File: src/rtl/dmem_dump_reader_pkg.sv
// rtl/dmem_dump_reader_pkg.sv - shared state encoding and constants for the dump reader
package dmem_dump_reader_pkg;

  typedef enum logic [2:0] {
    S_IDLE = 3'd0,
    S_READ = 3'd1,
    S_WAIT = 3'd2,
    S_SEND = 3'd3,
    S_DONE = 3'd4
  } state_t;

  localparam int BYTES_PER_WORD = 4;

endpackage

File: src/rtl/dmem_dump_reader_if.sv
// rtl/dmem_dump_reader_if.sv - data-memory read port and byte stream bundle
interface dmem_dump_reader_if #(
  parameter int ADDR_W = 10
);

  logic              mem_rd_en;
  logic [ADDR_W-1:0] mem_addr;
  logic [31:0]       mem_rdata;
  logic [7:0]        out_byte;
  logic              out_valid;
  logic              out_ready;

  // The dump reader drives the memory request and the byte stream
  modport master (
    output mem_rd_en,
    output mem_addr,
    input  mem_rdata,
    output out_byte,
    output out_valid,
    input  out_ready
  );

  // Memory and byte sink side
  modport slave (
    input  mem_rd_en,
    input  mem_addr,
    output mem_rdata,
    input  out_byte,
    input  out_valid,
    output out_ready
  );

endinterface

File: src/rtl/dmem_dump_reader.sv
// rtl/dmem_dump_reader.sv - reads a run of memory words and streams them MSB byte first
module dmem_dump_reader
  import dmem_dump_reader_pkg::*;
#(
  parameter int ADDR_W = 10,
  parameter int DATA_W = 32,
  parameter int CNT_W  = 8
) (
  input  logic              clk,
  input  logic              reset,
  input  logic              start,
  input  logic [ADDR_W-1:0] base_addr,
  input  logic [CNT_W-1:0]  word_count,
  output logic              busy,
  output logic              done,
  dmem_dump_reader_if.master bus
);

  state_t            state;
  state_t            state_nx;
  logic [ADDR_W-1:0] cur_addr;
  logic [CNT_W-1:0]  remaining;
  logic [DATA_W-1:0] shift;
  logic [1:0]        byte_idx;
  logic              handshake;
  logic              last_byte;

  assign handshake = (state == S_SEND) && bus.out_ready;
  assign last_byte = (byte_idx == 2'(BYTES_PER_WORD - 1));

  // State register
  always_ff @(posedge clk) begin
    if (!reset) begin
      state <= S_IDLE;
    end else begin
      state <= state_nx;
    end
  end

  // Address, word count, byte index and shift register; address wraps naturally
  always_ff @(posedge clk) begin
    if (!reset) begin
      cur_addr  <= '0;
      remaining <= '0;
      shift     <= '0;
      byte_idx  <= '0;
    end else begin
      case (state)
        S_IDLE: begin
          if (start && (word_count != '0)) begin
            cur_addr  <= base_addr;
            remaining <= word_count;
          end
        end
        S_WAIT: begin
          shift    <= bus.mem_rdata;
          byte_idx <= '0;
        end
        S_SEND: begin
          if (handshake) begin
            shift    <= {shift[DATA_W-9:0], 8'h00};
            byte_idx <= byte_idx + 2'd1;
            if (last_byte) begin
              remaining <= remaining - 1'b1;
              cur_addr  <= cur_addr + 1'b1;
            end
          end
        end
        default: ;
      endcase
    end
  end

  // Next-state and Moore outputs; every output is zero in IDLE so reset clears them
  always_comb begin
    state_nx      = state;
    busy          = 1'b0;
    done          = 1'b0;
    bus.mem_rd_en = 1'b0;
    bus.mem_addr  = '0;
    bus.out_valid = 1'b0;
    bus.out_byte  = 8'h00;
    case (state)
      S_IDLE: begin
        if (start) begin
          state_nx = (word_count != '0) ? S_READ : S_DONE;
        end
      end
      S_READ: begin
        busy          = 1'b1;
        bus.mem_rd_en = 1'b1;
        bus.mem_addr  = cur_addr;
        state_nx      = S_WAIT;
      end
      S_WAIT: begin
        busy     = 1'b1;
        state_nx = S_SEND;
      end
      S_SEND: begin
        busy          = 1'b1;
        bus.out_valid = 1'b1;
        bus.out_byte  = shift[DATA_W-1:DATA_W-8];
        if (handshake && last_byte) begin
          state_nx = (remaining == CNT_W'(1)) ? S_DONE : S_READ;
        end
      end
      S_DONE: begin
        busy     = 1'b1;
        done     = 1'b1;
        state_nx = S_IDLE;
      end
      default: state_nx = S_IDLE;
    endcase
  end

endmodule
File: src/flat_wrapper.sv
// flat-port wrapper written by rule: the top's interface ports become plain ports
module dmem_dump_reader_flat import dmem_dump_reader_pkg::*;
#(
  parameter int ADDR_W = 10,
  parameter int DATA_W = 32,
  parameter int CNT_W  = 8
)
  (clk, reset, start, base_addr, word_count, busy, done, bus_mem_rd_en, bus_mem_addr, bus_mem_rdata, bus_out_byte, bus_out_valid, bus_out_ready);
  dmem_dump_reader_if #(.ADDR_W(ADDR_W)) bus_i ();
  input  logic clk;
  input  logic reset;
  input  logic start;
  input  logic [ADDR_W-1:0] base_addr;
  input  logic [CNT_W-1:0] word_count;
  output logic busy;
  output logic done;
  output wire logic [$bits(bus_i.mem_rd_en)-1:0] bus_mem_rd_en;
  output wire logic [$bits(bus_i.mem_addr)-1:0] bus_mem_addr;
  input wire logic [$bits(bus_i.mem_rdata)-1:0] bus_mem_rdata;
  output wire logic [$bits(bus_i.out_byte)-1:0] bus_out_byte;
  output wire logic [$bits(bus_i.out_valid)-1:0] bus_out_valid;
  input wire logic [$bits(bus_i.out_ready)-1:0] bus_out_ready;
  assign bus_mem_rd_en = bus_i.mem_rd_en;
  assign bus_mem_addr = bus_i.mem_addr;
  assign bus_i.mem_rdata = bus_mem_rdata;
  assign bus_out_byte = bus_i.out_byte;
  assign bus_out_valid = bus_i.out_valid;
  assign bus_i.out_ready = bus_out_ready;
  dmem_dump_reader #(.ADDR_W(ADDR_W), .DATA_W(DATA_W), .CNT_W(CNT_W)) u_core (.clk(clk), .reset(reset), .start(start), .base_addr(base_addr), .word_count(word_count), .busy(busy), .done(done), .bus(bus_i));
endmodule
File: config.mk
export PLATFORM = asap7
export DESIGN_NAME = dmem_dump_reader_flat
export DESIGN_NICKNAME = d
export VERILOG_FILES = /design/src/rtl/dmem_dump_reader_pkg.sv /design/src/rtl/dmem_dump_reader_if.sv /design/src/rtl/dmem_dump_reader.sv /design/src/flat_wrapper.sv
export SDC_FILE = /design/constraint.sdc
export NUM_CORES = 1
export LEC_CHECK = 0
export BUFFER_PORTS_ARGS = -buffer_cell BUFx2_ASAP7_75t_R
export CORE_ASPECT_RATIO = 0.8
export CORE_UTILIZATION = 60
export CORNER = BC
export CTS_BUF_LIST = BUFx16f_ASAP7_75t_R
export CTS_CLUSTER_DIAMETER = 8
export DETAILED_ROUTE_END_ITERATION = 8
export PLACE_DENSITY = 0.91
export REMOVE_ABC_BUFFERS = 1
export SLEW_MARGIN = 20
export SYNTH_ARGS = -nofsm -noshare
export SYNTH_HDL_FRONTEND = slang
export SYNTH_SLANG_ARGS = --single-unit
export TNS_END_PERCENT = 50
File: constraint.sdc
# times in ps, capacitances in fF
create_clock -name clk -period 405 [get_ports clk]
set_input_delay 40.5 -clock clk [delete_from_list [all_inputs] [get_ports clk]]
set_output_delay 40.5 -clock clk [all_outputs]
set_load 1 [all_outputs]
After elaboration in Yosys (flattened, before gate mapping)
Index checks and enable logic that the tools add are counted.
- reductions and logical operators: 11
- add/subtract/negate cells: 3
- eq/ne operators: 11
- multiplexer cells: 23
- operators by type and width (cell ; number):
    $pmux 32 s2 ; 1
    $mux 10 ; 4
    $mux 32 ; 1
    $mux 8 ; 4
    $pmux 10 s2 ; 1
    $pmux 8 s2 ; 1
    $mux 3 ; 4
    $pmux 3 s4 ; 1
    $add 10x1->10 const B ; 1
    $eq 8x1->1 const B ; 1
    $reduce_bool 8->1 ; 1
    $sub 8x1->8 const B ; 1
    $eq 3x2->1 const B ; 2
    $ne 2x1->1 const B ; 3
    $mux 1 ; 4
    $ne 2x2->1 const B ; 2
    $pmux 2 s2 ; 1
    $reduce_and 2->1 ; 2
    $reduce_and 4->1 ; 1
    $reduce_bool 2->1 ; 2
    $reduce_or 4->1 ; 1
    $eq 3x1->1 const B ; 1
    $eq 3x3->1 const B ; 1
    $logic_and 1x1->1 ; 3
    4 further kinds ; 4
- logic and storage cells: 53
- register bits: 55
- input bits: 54
- output and inout port bits: 22

Depth between registers and ports, before layout
Gate-level depths: netlist (run 1).
- depth in word-level cells: 5
- mapped depth: 8
- depth with buffers taken out: 6

Worst setup path before layout (run 1)
Ideal clock, no wire load.
- kind: register -> register
- from: reg u_core.state[2]
- to: reg u_core.cur_addr[8]
- cell stages (with the launch flop): 9
- arrival: 184.3 ps
- path buffers: 2
- data required time: 389.7 ps
- path slack: 205.4 ps
- period minus slack after synthesis: 199.6 ps
- library setup time: 15.3 ps
- cells stage by stage: DFFHQNx1 > INVx3 > OR3x1 > BUFx4f > INVx2 > BUFx2 > NAND2x1 > NAND3x1 > AO33x2
- longest elaborated chain between the ends: 4
- elaborated cells between the ends (all ways): 9
- those cells by class: eq/ne: 4; mux: 1; reduce/logical: 4
- RTL lines (what ; line ; RTL):
    start: declaration ; dmem_dump_reader.sv:19 ; state_t state;
    start signal: assignment ; dmem_dump_reader.sv:36 ; state <= state_nx;
    $eq 3x2->1 ; dmem_dump_reader.sv:28, dmem_dump_reader.sv:48 ;
    $logic_and 1x1->1 ; dmem_dump_reader.sv:28 ; assign handshake = (state == S_SEND) && bus.out_ready;
    $ne 2x1->1 (no source line) ; -- ;
    $reduce_and 4->1 (no source line) ; -- ;
    end signal: assignment ; dmem_dump_reader.sv:51 ; cur_addr <= base_addr;
    end signal: assignment ; dmem_dump_reader.sv:65 ; cur_addr <= cur_addr + 1'b1;
    end: declaration ; dmem_dump_reader.sv:21 ; logic [ADDR_W-1:0] cur_addr;
Parallel ways exist; a longest one is shown, timed or not.
A chain may end at the register's enable or synchronous reset.

Worst setup path in the final report (run 1)
- from: reg u_core.state[0]
- to: out bus_out_byte[3]
- longest elaborated chain between the ends: 2
- RTL lines (what ; line ; RTL):
    $eq 3x2->1 ; dmem_dump_reader.sv:83 ; case (state)
    $mux 8 ; dmem_dump_reader.sv:83 ;
    end: declaration ; flat_wrapper.sv:20 ; output wire logic [$bits(bus_i.out_byte)-1:0] bus_out_byte;
No other way between the ends.

==> metrics.txt, run 1 <==
# TYPE chip_impl_metric gauge
chip_impl_info{name="run_status",value="completed"} 1
chip_impl_metric{name="tightestPinTransition",unit="ps"} 143
chip_impl_metric{name="timing.slew.headroom",unit=""} 0.554
chip_impl_metric{name="cts_resized",unit=""} 0
chip_impl_info{name="worstSetupEndpointType",value="output port"} 1
chip_impl_metric{name="p_per_area",unit="nW/um^2"} 16800
chip_impl_metric{name="routed_wirelength",unit="um"} 850
chip_impl_info{name="yosysTopAreaCell",value="DFFHQNx1"} 1
chip_impl_metric{name="detailroute.wirelength.m4",unit="um"} 83
chip_impl_metric{name="largest_net_degree_at_the_start_of_global_routing",unit=""} 73
chip_impl_metric{name="top_level_ports",unit=""} 76
chip_impl_metric{name="synth_top_area_frac",unit=""} 0.350
chip_impl_metric{name="clk-insertion-delay-late",unit="ps"} 33
chip_impl_metric{name="wirelength_m2",unit="um"} 307
chip_impl_info{name="grt_setup_unrepaired",value="no"} 1
chip_impl_info{name="r2r-start",value="u_core.state[0]"} 1
chip_impl_metric{name="timing.final.hold_violations",unit=""} 0
chip_impl_metric{name="route.vias.total",unit=""} 3473
chip_impl_metric{name="design_area",unit="sq um"} 51.9
chip_impl_metric{name="layout_setup_ws",unit="ps"} 126
chip_impl_metric{name="ys_seq_area_frac",unit=""} 0.350
chip_impl_metric{name="antennaDiodeCount",unit=""} 0
chip_impl_metric{name="dr.pass1.iters",unit=""} 3
chip_impl_metric{name="placedInstanceArea",unit="sq um"} 50.3
chip_impl_metric{name="track_usage",unit=""} 0.0886
chip_impl_metric{name="yosysWarningCount",unit=""} 1
chip_impl_metric{name="slew_violations",unit=""} 0
chip_impl_info{name="holdCritStartpoint",value="base_addr[6]"} 1
chip_impl_metric{name="ant_nets",unit=""} 0
chip_impl_metric{name="layout-drive-gt1-share",unit=""} 0.379
chip_impl_metric{name="power.total",unit="uW"} 871
chip_impl_info{name="timing.hold.worst.class",value="in2reg"} 1
chip_impl_info{name="tritoncts_clock_tree",value="done"} 1
chip_impl_metric{name="chipHeight",unit="um"} 9.81
chip_impl_metric{name="residual_drc",unit=""} 0
chip_impl_metric{name="fin_worst_skew",unit="ps"} 3.09
chip_impl_metric{name="ys_types",unit=""} 35
chip_impl_info{name="crit_type",value="reg2out"} 1
chip_impl_metric{name="drt_iter0_markers",unit=""} 159
chip_impl_metric{name="critPathArrivalTime",unit="ps"} 238
chip_impl_metric{name="ir_worst_vdd",unit="mV"} 6.01
chip_impl_metric{name="post_cts.repair.setup_buffers",unit=""} 0
chip_impl_metric{name="vias_per_cell",unit=""} 7.27
chip_impl_metric{name="grt_overflow",unit=""} 0
chip_impl_metric{name="cts-root-to-sink-buffers",unit=""} 2
chip_impl_metric{name="synth.cell_area",unit="sq um"} 45.8
chip_impl_metric{name="post-place-ws",unit="ps"} 139
chip_impl_metric{name="wl_m3",unit="um"} 404
chip_impl_metric{name="synth_async_sr_flop_share",unit=""} 0
chip_impl_metric{name="timing.final.setup_violations",unit=""} 0
chip_impl_metric{name="grt_pass1_vias",unit=""} 3281
chip_impl_metric{name="clock_buffers_created_by_tritoncts",unit=""} 5
chip_impl_info{name="yosys-top-cells-area",value="DFFHQNx1 (35%), NOR2x1 (8.8%), AO21x1 (8.6%), OA211x2 (8.2%), NAND2x1 (6.1%)"} 1
chip_impl_metric{name="grt_pass1_wl",unit="um"} 1370
chip_impl_metric{name="period_minus_slack",unit="ps"} 279
chip_impl_info{name="timing.hold.worst_endpoint",value="u_core.cur_addr[6]"} 1
chip_impl_metric{name="die_x",unit="um"} 11.8
chip_impl_metric{name="crit_required",unit="ps"} 365
chip_impl_metric{name="synthesis_to_layout_area_growth",unit="%"} 13.4
chip_impl_info{name="r2r-end",value="u_core.shift[3]"} 1
chip_impl_metric{name="postSynthCellCount",unit=""} 371
chip_impl_metric{name="htree_num_levels",unit=""} 2
chip_impl_metric{name="fmax",unit="MHz"} 3590
chip_impl_info{name="synthTopCellsByCount",value="DFFHQNx1 (55), NOR2x1 (46), AO21x1 (45)"} 1
chip_impl_metric{name="synth.avg_cell_area",unit="sq um"} 0.123
chip_impl_metric{name="place_hpwl",unit="um"} 588
chip_impl_metric{name="dieArea",unit="sq um"} 115
chip_impl_metric{name="portBuffers",unit=""} 75
chip_impl_metric{name="power_leakage",unit="uW"} 0.0306
chip_impl_metric{name="period_share",unit=""} 0.689
chip_impl_metric{name="maxCapViolCount",unit=""} 0
chip_impl_metric{name="worst_hold_slack",unit="ps"} 30.0
chip_impl_metric{name="rrSetupSlack",unit="ps"} 134
chip_impl_metric{name="r2r.worst_path.cells",unit=""} 5
chip_impl_metric{name="crit_fanout",unit=""} 72
chip_impl_metric{name="final_util",unit=""} 0.706
chip_impl_metric{name="nNetsFinal",unit=""} 477
chip_impl_metric{name="placeableCoreArea",unit="sq um"} 73.5
chip_impl_info{name="yosysMostFrequentCell",value="DFFHQNx1"} 1
chip_impl_metric{name="holdBufCountCts",unit=""} 0
chip_impl_info{name="synth-main-ff-cell",value="DFFHQNx1"} 1
chip_impl_metric{name="floorplan.rows",unit=""} 28
chip_impl_info{name="cts_root_buffer",value="BUFx16f"} 1
chip_impl_metric{name="timing.hold.worst_path_depth",unit=""} 3
chip_impl_info{name="crit_path_start_kind",value="flop"} 1
chip_impl_metric{name="path_clk_slew",unit="ps"} 9
chip_impl_metric{name="synth.ff_latch_count",unit=""} 55
chip_impl_metric{name="start_util",unit=""} 0.623
chip_impl_metric{name="globalplace.congestion",unit=""} 0.554
chip_impl_metric{name="tritoncts_num_sinks",unit=""} 55
chip_impl_metric{name="avgRoutedWirePerCell",unit="um"} 1.78
-- placed cells by master (no fill, tap or decap), drive strengths merged --
| cell type | Yosys | routed |
|---|---|---|
| AND2 | 25 | 25 |
| AND3 | 7 | 7 |
| AND4 | 4 | 4 |
| AND5 | 1 | 1 |
| AO21 | 45 | 45 |
| AO22 | 2 | 2 |
| AO221 | 1 | 1 |
| AO32 | 19 | 19 |
| AO33 | 1 | 1 |
| AOI21 | 3 | 3 |
| AOI211 | 1 | 1 |
| AOI221 | 1 | 1 |
| BUF | 32 | 82 |
| DFFHQN | 55 | 55 |
| INV | 23 | 24 |
| NAND2 | 32 | 32 |
| NAND3 | 2 | 2 |
| NOR2 | 46 | 46 |
| NOR3 | 2 | 2 |
| OA21 | 10 | 10 |
| OA211 | 32 | 32 |
| OA22 | 1 | 1 |
| OAI21 | 7 | 7 |
| OAI22 | 1 | 1 |
| OR2 | 4 | 4 |
| OR3 | 8 | 8 |
| OR4 | 5 | 5 |
| XNOR2 | 1 | 1 |
-- worst max path at each step --
stage | depth (start not counted) | end | startpoint
after global routing | 5 | u_core.shift[7] | u_core.state[0]
after global placement | 5 | u_core.shift[7] | u_core.state[0]
after CTS | 5 | u_core.shift[7] | u_core.state[0]
after detailed placement | 5 | u_core.shift[5] | u_core.state[0]
after floorplan | 5 | u_core.cur_addr[8] | u_core.state[0]
final | 4 | bus_out_byte[3] | u_core.state[0]
-- cell type report --
cell class                      instances  area, sq um
Inverter                               23         1.05
Tap cell                               56         1.63
Clock inverter                          1       0.0437
Timing Repair Buffer                   77         5.70
Sequential cell                        55         16.0
Multi-Input combinational cell        261         25.8
Fill cell                             401         21.6
Clock buffer                            5         1.60
-- where the power goes --
part	internal, uW	total (uW)	switching [uW]
Combinational	165	330	164
Clock	113	185	71.6
Sequential	298	357	58.6
Total	576	871	294
-- state kept, by name, indices dropped and copies added, names as in the netlist --
register,cells
u_core.byte_idx,2
u_core.cur_addr,10
u_core.remaining,8
u_core.shift,32
u_core.state,3
-- stage by stage --
step / setup TNS (ps) / std cells
global placement: 0 / 472
detailed placement: 0 / 472
finish: 0 / 478
global route: 0 / 478
CTS: 0 / 478
floorplan: -363 / 339
-- logic make-up (layout without fill, tap and decap cells) --
logic type,Yosys count,in the layout,synth area share
XOR/XNOR,1,1,0.00350
AO/OA/AOI/OAI,124,124,0.291
buffers and inverters,55,106,0.0854
flip-flops,55,55,0.350
AND/OR/NAND/NOR,136,136,0.270
-- worst max-delay path, cell delays in order (launching register included) --
cell      delay [ps]
DFFHQNx1          69
OR3x2             40
BUFx6f            30
NOR2x1            16
BUFx2             17
-- layer usage --
metal,global-route usage,share of wire,vias to the layer above
M7,0,0,-
M5,0.0456,0.064,0
M4,0.0288,0.098,56
M6,0,0,0
M2,0.192,0.36,1790
M3,0.168,0.48,222
M1,-,-,1405
No activity file was read; power rests on OpenSTA's default activity.
==> run 2: changes to the inputs <==
CORE_UTILIZATION = 50   (was 60)
PLACE_DENSITY = 0.82   (was 0.91)
clock period = 250 ps   (was 405 ps; I/O delays follow)
==> metrics.txt, run 2 (synthesis gave the netlist of run 1 again) <==
# TYPE chip_impl_metric gauge
chip_impl_info{name="run_status",value="completed"} 1
chip_impl_info{name="most_frequent_standard_cell_in_the_layout_excluding_fill_and_tap_cells",value="BUFx2"} 1
chip_impl_metric{name="residual_drc",unit=""} 0
chip_impl_metric{name="p_per_area",unit="nW/um^2"} 27800
chip_impl_metric{name="post-place-ws",unit="ps"} 28.0
chip_impl_metric{name="grt_pass1_vias",unit=""} 3317
chip_impl_info{name="timing.hold.worst.class",value="in2reg"} 1
chip_impl_info{name="holdCritStartpoint",value="base_addr[6]"} 1
chip_impl_metric{name="synthesis_to_layout_area_growth",unit="%"} 16.4
chip_impl_metric{name="largest_register_ffs",unit=""} 32
chip_impl_metric{name="ir_worst_vdd",unit="mV"} 12.2
chip_impl_info{name="critical_path.cell_chain",value="OR3x2, BUFx3, NOR2x1, BUFx2"} 1
chip_impl_metric{name="top_level_ports",unit=""} 76
chip_impl_metric{name="floorplan.rows",unit=""} 31
chip_impl_info{name="layout.cells.most_common_list",value="BUFx2 (75), DFFHQNx1 (55), NOR2x1 (46)"} 1
chip_impl_metric{name="timing.critical_path.slowest_cell_delay",unit="ps"} 63
chip_impl_metric{name="timing.slew.headroom",unit=""} 0.720
chip_impl_metric{name="tritoncts_num_sinks",unit=""} 55
chip_impl_metric{name="clk-insertion-delay-late",unit="ps"} 33
chip_impl_metric{name="period_share",unit=""} 0.953
chip_impl_metric{name="clock_buffers_created_by_tritoncts",unit=""} 5
chip_impl_metric{name="power.share.combinational",unit=""} 0.367
chip_impl_metric{name="fmax",unit="MHz"} 4200
chip_impl_metric{name="final_cells",unit=""} 495
chip_impl_metric{name="tightestPinTransition",unit="ps"} 89.6
chip_impl_metric{name="cts-root-to-sink-buffers",unit=""} 2
chip_impl_metric{name="final_util",unit=""} 0.598
chip_impl_metric{name="power_report.internal_total",unit="uW"} 979
chip_impl_metric{name="crit_fanout",unit=""} 25
chip_impl_metric{name="antennaDiodeCount",unit=""} 0
chip_impl_metric{name="crit_required",unit="ps"} 225
chip_impl_metric{name="timing.final.setup_violations",unit=""} 0
chip_impl_info{name="crit_type",value="reg2out"} 1
chip_impl_metric{name="seq_power_share",unit=""} 0.388
chip_impl_metric{name="path_clk_slew",unit="ps"} 10
chip_impl_metric{name="power.total",unit="uW"} 1480
chip_impl_metric{name="chipHeight",unit="um"} 10.6
chip_impl_metric{name="timing.final.hold_violations",unit=""} 0
chip_impl_metric{name="drt_iter0_markers",unit=""} 136
chip_impl_metric{name="ant_nets",unit=""} 0
chip_impl_metric{name="grt_overflow",unit=""} 0
chip_impl_metric{name="start_util",unit=""} 0.514
chip_impl_metric{name="clkPwrFrac",unit=""} 0.245
chip_impl_metric{name="fin_worst_skew",unit="ps"} 2.85
chip_impl_metric{name="post_cts.repair.setup_buffers",unit=""} 0
chip_impl_metric{name="rrSetupSlack",unit="ps"} 27
chip_impl_metric{name="p_switching",unit="uW"} 500
chip_impl_metric{name="vias_per_cell",unit=""} 7.14
chip_impl_info{name="crit_path_top_delay_cell",value="DFFHQNx1"} 1
chip_impl_metric{name="r2r.worst_path.cells",unit=""} 6
chip_impl_metric{name="htree_num_levels",unit=""} 2
chip_impl_metric{name="cts_resized",unit=""} 0
chip_impl_metric{name="placedInstanceArea",unit="sq um"} 51.2
chip_impl_info{name="crit_path_start_kind",value="flop"} 1
chip_impl_info{name="r2r-end",value="u_core.cur_addr[4]"} 1
chip_impl_info{name="r2r-start",value="u_core.state[0]"} 1
chip_impl_metric{name="layout-drive-gt1-share",unit=""} 0.397
chip_impl_metric{name="route.vias.total",unit=""} 3536
chip_impl_metric{name="nNetsFinal",unit=""} 486
chip_impl_info{name="worstSetupEndpointType",value="output port"} 1
chip_impl_metric{name="period_minus_slack",unit="ps"} 238
chip_impl_metric{name="die_x",unit="um"} 12.7
chip_impl_metric{name="place_hpwl",unit="um"} 642
chip_impl_metric{name="timing.hold.worst_path_depth",unit=""} 3
chip_impl_info{name="tritoncts_clock_tree",value="done"} 1
chip_impl_info{name="timing.hold.worst_endpoint",value="u_core.cur_addr[6]"} 1
chip_impl_metric{name="portBuffers",unit=""} 75
chip_impl_metric{name="critPathArrivalTime",unit="ps"} 213
chip_impl_metric{name="dr.pass1.iters",unit=""} 3
chip_impl_info{name="registers.top_by_ff_count",value="u_core.shift"} 1
chip_impl_metric{name="layout_setup_ws",unit="ps"} 11.8
chip_impl_metric{name="placeableCoreArea",unit="sq um"} 89.0
chip_impl_metric{name="routed_wirelength",unit="um"} 875
chip_impl_metric{name="grt_pass1_wl",unit="um"} 1450
chip_impl_metric{name="design_area",unit="sq um"} 53.3
chip_impl_info{name="cts_root_buffer",value="BUFx16f"} 1
chip_impl_info{name="largest_registers",value="u_core.shift x32, u_core.cur_addr x10, u_core.remaining x8"} 1
chip_impl_info{name="grt_setup_unrepaired",value="no"} 1
chip_impl_metric{name="holdBufCountCts",unit=""} 0
chip_impl_metric{name="largest_net_degree_at_the_start_of_global_routing",unit=""} 41
chip_impl_metric{name="dieArea",unit="sq um"} 134
chip_impl_metric{name="sw_frac_of_total",unit=""} 0.338
chip_impl_metric{name="maxCapViolCount",unit=""} 0
chip_impl_metric{name="power_leakage",unit="uW"} 0.0318
chip_impl_metric{name="track_usage",unit=""} 0.0809
chip_impl_metric{name="avgRoutedWirePerCell",unit="um"} 1.77
chip_impl_metric{name="placed_cells",unit=""} 487
chip_impl_metric{name="globalplace.congestion",unit=""} 0.575
chip_impl_metric{name="slew_violations",unit=""} 0
## run 2: changes by cell type in the layout (fill, tap and decap cells not counted)
cell     delta
BUFx6f      -1
BUFx16f     +1
BUFx3      +10
INVx1       -1
INVx5       +2
## run 2: per-layer routing
metal / routed length [um] / track usage
M2: 340 / 0.193
M3: 398 / 0.149
M4: 91 / 0.0242
M5: 45 / 0.0299
M6: 0 / 0
M7: 0 / 0
## run 2: critical path: cells and delay by family (launching register included)
kind          cells  cell delay, ps
buf+inv           2              52
flops             1              63
simple gates      2              58
## run 2: layout make-up
cell class | count | area, sq um
clock buffers | 6 | 1.92
clock inverters | 2 | 0.204
fillers | 466 | 35.8
inverters | 23 | 1.05
multi-input cells | 261 | 25.8
flip-flops and latches | 55 | 16.0
well taps | 62 | 1.81
repair buffers | 86 | 6.43
## run 2: worst max-delay path by stage
| stage | start | end | slack, ps | cells past startpoint |
|---|---|---|---|---|
| finish | u_core.state[0] | bus_out_byte[7] | 12 | 4 |
| global route | u_core.state[0] | bus_out_byte[0] | 6 | 4 |
| CTS | u_core.state[0] | bus_out_byte[4] | 14 | 4 |
| detailed placement | u_core.state[0] | u_core.cur_addr[4] | 28 | 6 |
| global placement | u_core.state[0] | u_core.cur_addr[4] | 31 | 6 |
| floorplan | u_core.state[0] | u_core.cur_addr[8] | -182 | 5 |
## run 2: power by group through the flow
stage	Clock, uW	Combinational, uW	Sequential [uW]
after CTS	365	542	574
after global placement	0	534	582
final	362	544	574
after detailed placement	0	540	583
after global routing	374	570	581
after floorplan	0	470	576
## run 2: stage by stage
| stage | setup TNS [ps] | hold slack (ps) |
|---|---|---|
| finish | 0 | 14.2 |
| global route | 0 | 15.1 |
| CTS | 0 | 13.7 |
| detailed placement | 0 | 45.5 |
| global placement | 0 | 45.4 |
| floorplan | -6796 | 24.1 |
==> run 3: changes to the inputs <==
CORE_ASPECT_RATIO = 0.9   (was 0.8)
==> metrics.txt, run 3 (synthesis gave the netlist of run 1 again) <==
# TYPE chip_impl_metric gauge
chip_impl_info{name="run_status",value="completed"} 1
chip_impl_metric{name="final_util",unit=""} 0.597
chip_impl_metric{name="htree_num_levels",unit=""} 2
chip_impl_metric{name="residual_drc",unit=""} 0
chip_impl_info{name="timing.hold.worst.class",value="in2reg"} 1
chip_impl_metric{name="ir_worst_vdd",unit="mV"} 10.2
chip_impl_info{name="worstSetupEndpointType",value="output port"} 1
chip_impl_metric{name="timing.final.hold_violations",unit=""} 0
chip_impl_metric{name="place_hpwl",unit="um"} 646
chip_impl_info{name="grt_setup_unrepaired",value="no"} 1
chip_impl_metric{name="synthesis_to_layout_area_growth",unit="%"} 16.7
chip_impl_metric{name="timing.critical_path.slowest_cell_delay",unit="ps"} 52
chip_impl_metric{name="grt_pass1_vias",unit=""} 3366
chip_impl_metric{name="post_cts.repair.setup_buffers",unit=""} 0
chip_impl_info{name="most_frequent_standard_cell_in_the_layout_excluding_fill_and_tap_cells",value="BUFx2"} 1
chip_impl_metric{name="path_clk_slew",unit="ps"} 11
chip_impl_metric{name="maxCapViolCount",unit=""} 0
chip_impl_metric{name="drt_iter0_markers",unit=""} 130
chip_impl_metric{name="route.vias.total",unit=""} 3522
chip_impl_metric{name="design_area",unit="sq um"} 53.4
chip_impl_metric{name="grt_pass1_wl",unit="um"} 1460
chip_impl_metric{name="die_x",unit="um"} 12.1
chip_impl_metric{name="crit_fanout",unit=""} 30
chip_impl_metric{name="tightestPinTransition",unit="ps"} 92.7
chip_impl_metric{name="antennaDiodeCount",unit=""} 0
chip_impl_metric{name="avgRoutedWirePerCell",unit="um"} 1.78
chip_impl_metric{name="power_report.internal_total",unit="uW"} 980
chip_impl_metric{name="period_share",unit=""} 0.955
chip_impl_metric{name="nNetsFinal",unit=""} 485
chip_impl_metric{name="period_minus_slack",unit="ps"} 239
chip_impl_metric{name="tritoncts_num_sinks",unit=""} 55
chip_impl_metric{name="worst_hold_slack",unit="ps"} 14.2
chip_impl_info{name="registers.top_by_ff_count",value="u_core.shift"} 1
chip_impl_metric{name="timing.final.setup_violations",unit=""} 0
chip_impl_metric{name="grt_overflow",unit=""} 0
chip_impl_metric{name="routed_wirelength",unit="um"} 888
chip_impl_metric{name="critPathArrivalTime",unit="ps"} 214
chip_impl_metric{name="placedInstanceArea",unit="sq um"} 51.4
chip_impl_metric{name="power.total",unit="uW"} 1470
chip_impl_info{name="crit_path_start_kind",value="flop"} 1
chip_impl_info{name="layout.cells.most_common_list",value="BUFx2 (75), DFFHQNx1 (55), NOR2x1 (46)"} 1
chip_impl_metric{name="track_usage",unit=""} 0.0809
chip_impl_metric{name="ant_nets",unit=""} 0
chip_impl_metric{name="chipHeight",unit="um"} 11.1
chip_impl_metric{name="dr.pass1.iters",unit=""} 4
chip_impl_info{name="cp_top_family",value="buffers and inverters"} 1
chip_impl_info{name="tritoncts_clock_tree",value="done"} 1
chip_impl_metric{name="p_switching",unit="uW"} 493
chip_impl_metric{name="dieArea",unit="sq um"} 134
chip_impl_metric{name="clkPwrFrac",unit=""} 0.237
chip_impl_metric{name="slew_violations",unit=""} 0
chip_impl_metric{name="rrSetupSlack",unit="ps"} 36
chip_impl_info{name="largest_registers",value="u_core.shift x32, u_core.cur_addr x10, u_core.remaining x8"} 1
chip_impl_metric{name="placeableCoreArea",unit="sq um"} 89.5
chip_impl_metric{name="sw_frac_of_total",unit=""} 0.334
chip_impl_metric{name="clock_buffers_created_by_tritoncts",unit=""} 5
chip_impl_metric{name="fin_worst_skew",unit="ps"} 2.52
chip_impl_metric{name="cts_resized",unit=""} 0
chip_impl_metric{name="clk-insertion-delay-late",unit="ps"} 33
chip_impl_metric{name="fillerInstances",unit=""} 507
chip_impl_metric{name="holdBufCountCts",unit=""} 0
chip_impl_metric{name="largest_net_degree_at_the_start_of_global_routing",unit=""} 48
chip_impl_info{name="critical_path.cell_chain",value="INVx3, OR3x2, BUFx3, NOR2x1, BUFx2"} 1
chip_impl_info{name="crit_path_top_delay_cell",value="DFFHQNx1"} 1
chip_impl_metric{name="seq_power_share",unit=""} 0.389
chip_impl_metric{name="p_per_area",unit="nW/um^2"} 27600
chip_impl_metric{name="crit_required",unit="ps"} 225
chip_impl_metric{name="cts-root-to-sink-buffers",unit=""} 2
chip_impl_metric{name="vias_per_cell",unit=""} 7.07
chip_impl_metric{name="timing.slew.headroom",unit=""} 0.710
chip_impl_metric{name="power.share.combinational",unit=""} 0.374
chip_impl_metric{name="layout-drive-gt1-share",unit=""} 0.394
chip_impl_info{name="crit_type",value="reg2out"} 1
chip_impl_metric{name="fmax",unit="MHz"} 4190
chip_impl_metric{name="largest_register_ffs",unit=""} 32
chip_impl_metric{name="cp_num_buf_inv",unit=""} 3
chip_impl_info{name="cts_root_buffer",value="BUFx16f"} 1
chip_impl_metric{name="start_util",unit=""} 0.511
chip_impl_metric{name="power_leakage",unit="uW"} 0.0318
chip_impl_metric{name="globalplace.congestion",unit=""} 0.568
chip_impl_metric{name="fin_tns_setup",unit="ps"} 0
chip_impl_metric{name="portBuffers",unit=""} 75
chip_impl_metric{name="top_level_ports",unit=""} 76
chip_impl_metric{name="floorplan.rows",unit=""} 33
run 3: changes by cell type in the layout (fill, tap and decap cells not counted), sizes merged:
cell | before | now
BUF | 92 | 91
run 3: area by class of cell:
type / count / area [sq um] / area share
well taps: 66 / 1.92 / 0.0360
clock inverters: 2 / 0.102 / 0.00191
repair buffers: 85 / 6.52 / 0.122
multi-input cells: 261 / 25.8 / 0.484
inverters: 23 / 1.05 / 0.0197
flip-flops and latches: 55 / 16.0 / 0.300
clock buffers: 6 / 1.92 / 0.0360
run 3: worst paths after layout:
path | depth (start not counted) | endpoint | startpoint
hold reg to reg | 1 | u_core.cur_addr[6] | u_core.cur_addr[6]
setup / recovery | 5 | bus_out_byte[6] | u_core.state[2]
hold / removal | 3 | u_core.cur_addr[6] | base_addr[6]
setup reg to reg | 7 | u_core.cur_addr[8] | u_core.state[2]
run 3: per-layer routing:
layer / vias to the layer above / global-route usage / routed length [um]
M3: 220 / 0.162 / 431
M7: - / 0 / 0
M2: 1820 / 0.180 / 327
M5: 0 / 0.0357 / 55
M6: 0 / 0 / 0
M4: 59 / 0.0165 / 73
M1: 1423 / - / -
run 3: stage by stage:
step | std cells | setup WS [ps]
after floorplan | 339 | -182
after global placement | 490 | 40.0
after detailed placement | 490 | 35.3
after CTS | 498 | 13.5
after global routing | 498 | 6.57
final | 498 | 11.3
run 3: power by group through the flow:
stage / sequential (uW) / combinational (uW) / clock [uW]
6_report: 573 / 551 / 349
5_1_grt: 579 / 578 / 358
4_1_cts: 573 / 549 / 350
3_5_place_dp: 582 / 547 / 0
3_3_place_gp: 581 / 542 / 0
2_1_floorplan: 576 / 470 / 0
run 3: worst register-to-register path: stages, from the launching register on:
cell	delay, ps
DFFHQNx1	52
INVx3	14
OR3x2	39
INVx2	23
BUFx6f	24
NAND2x1	15
NAND3x1	15
AO33x2	23
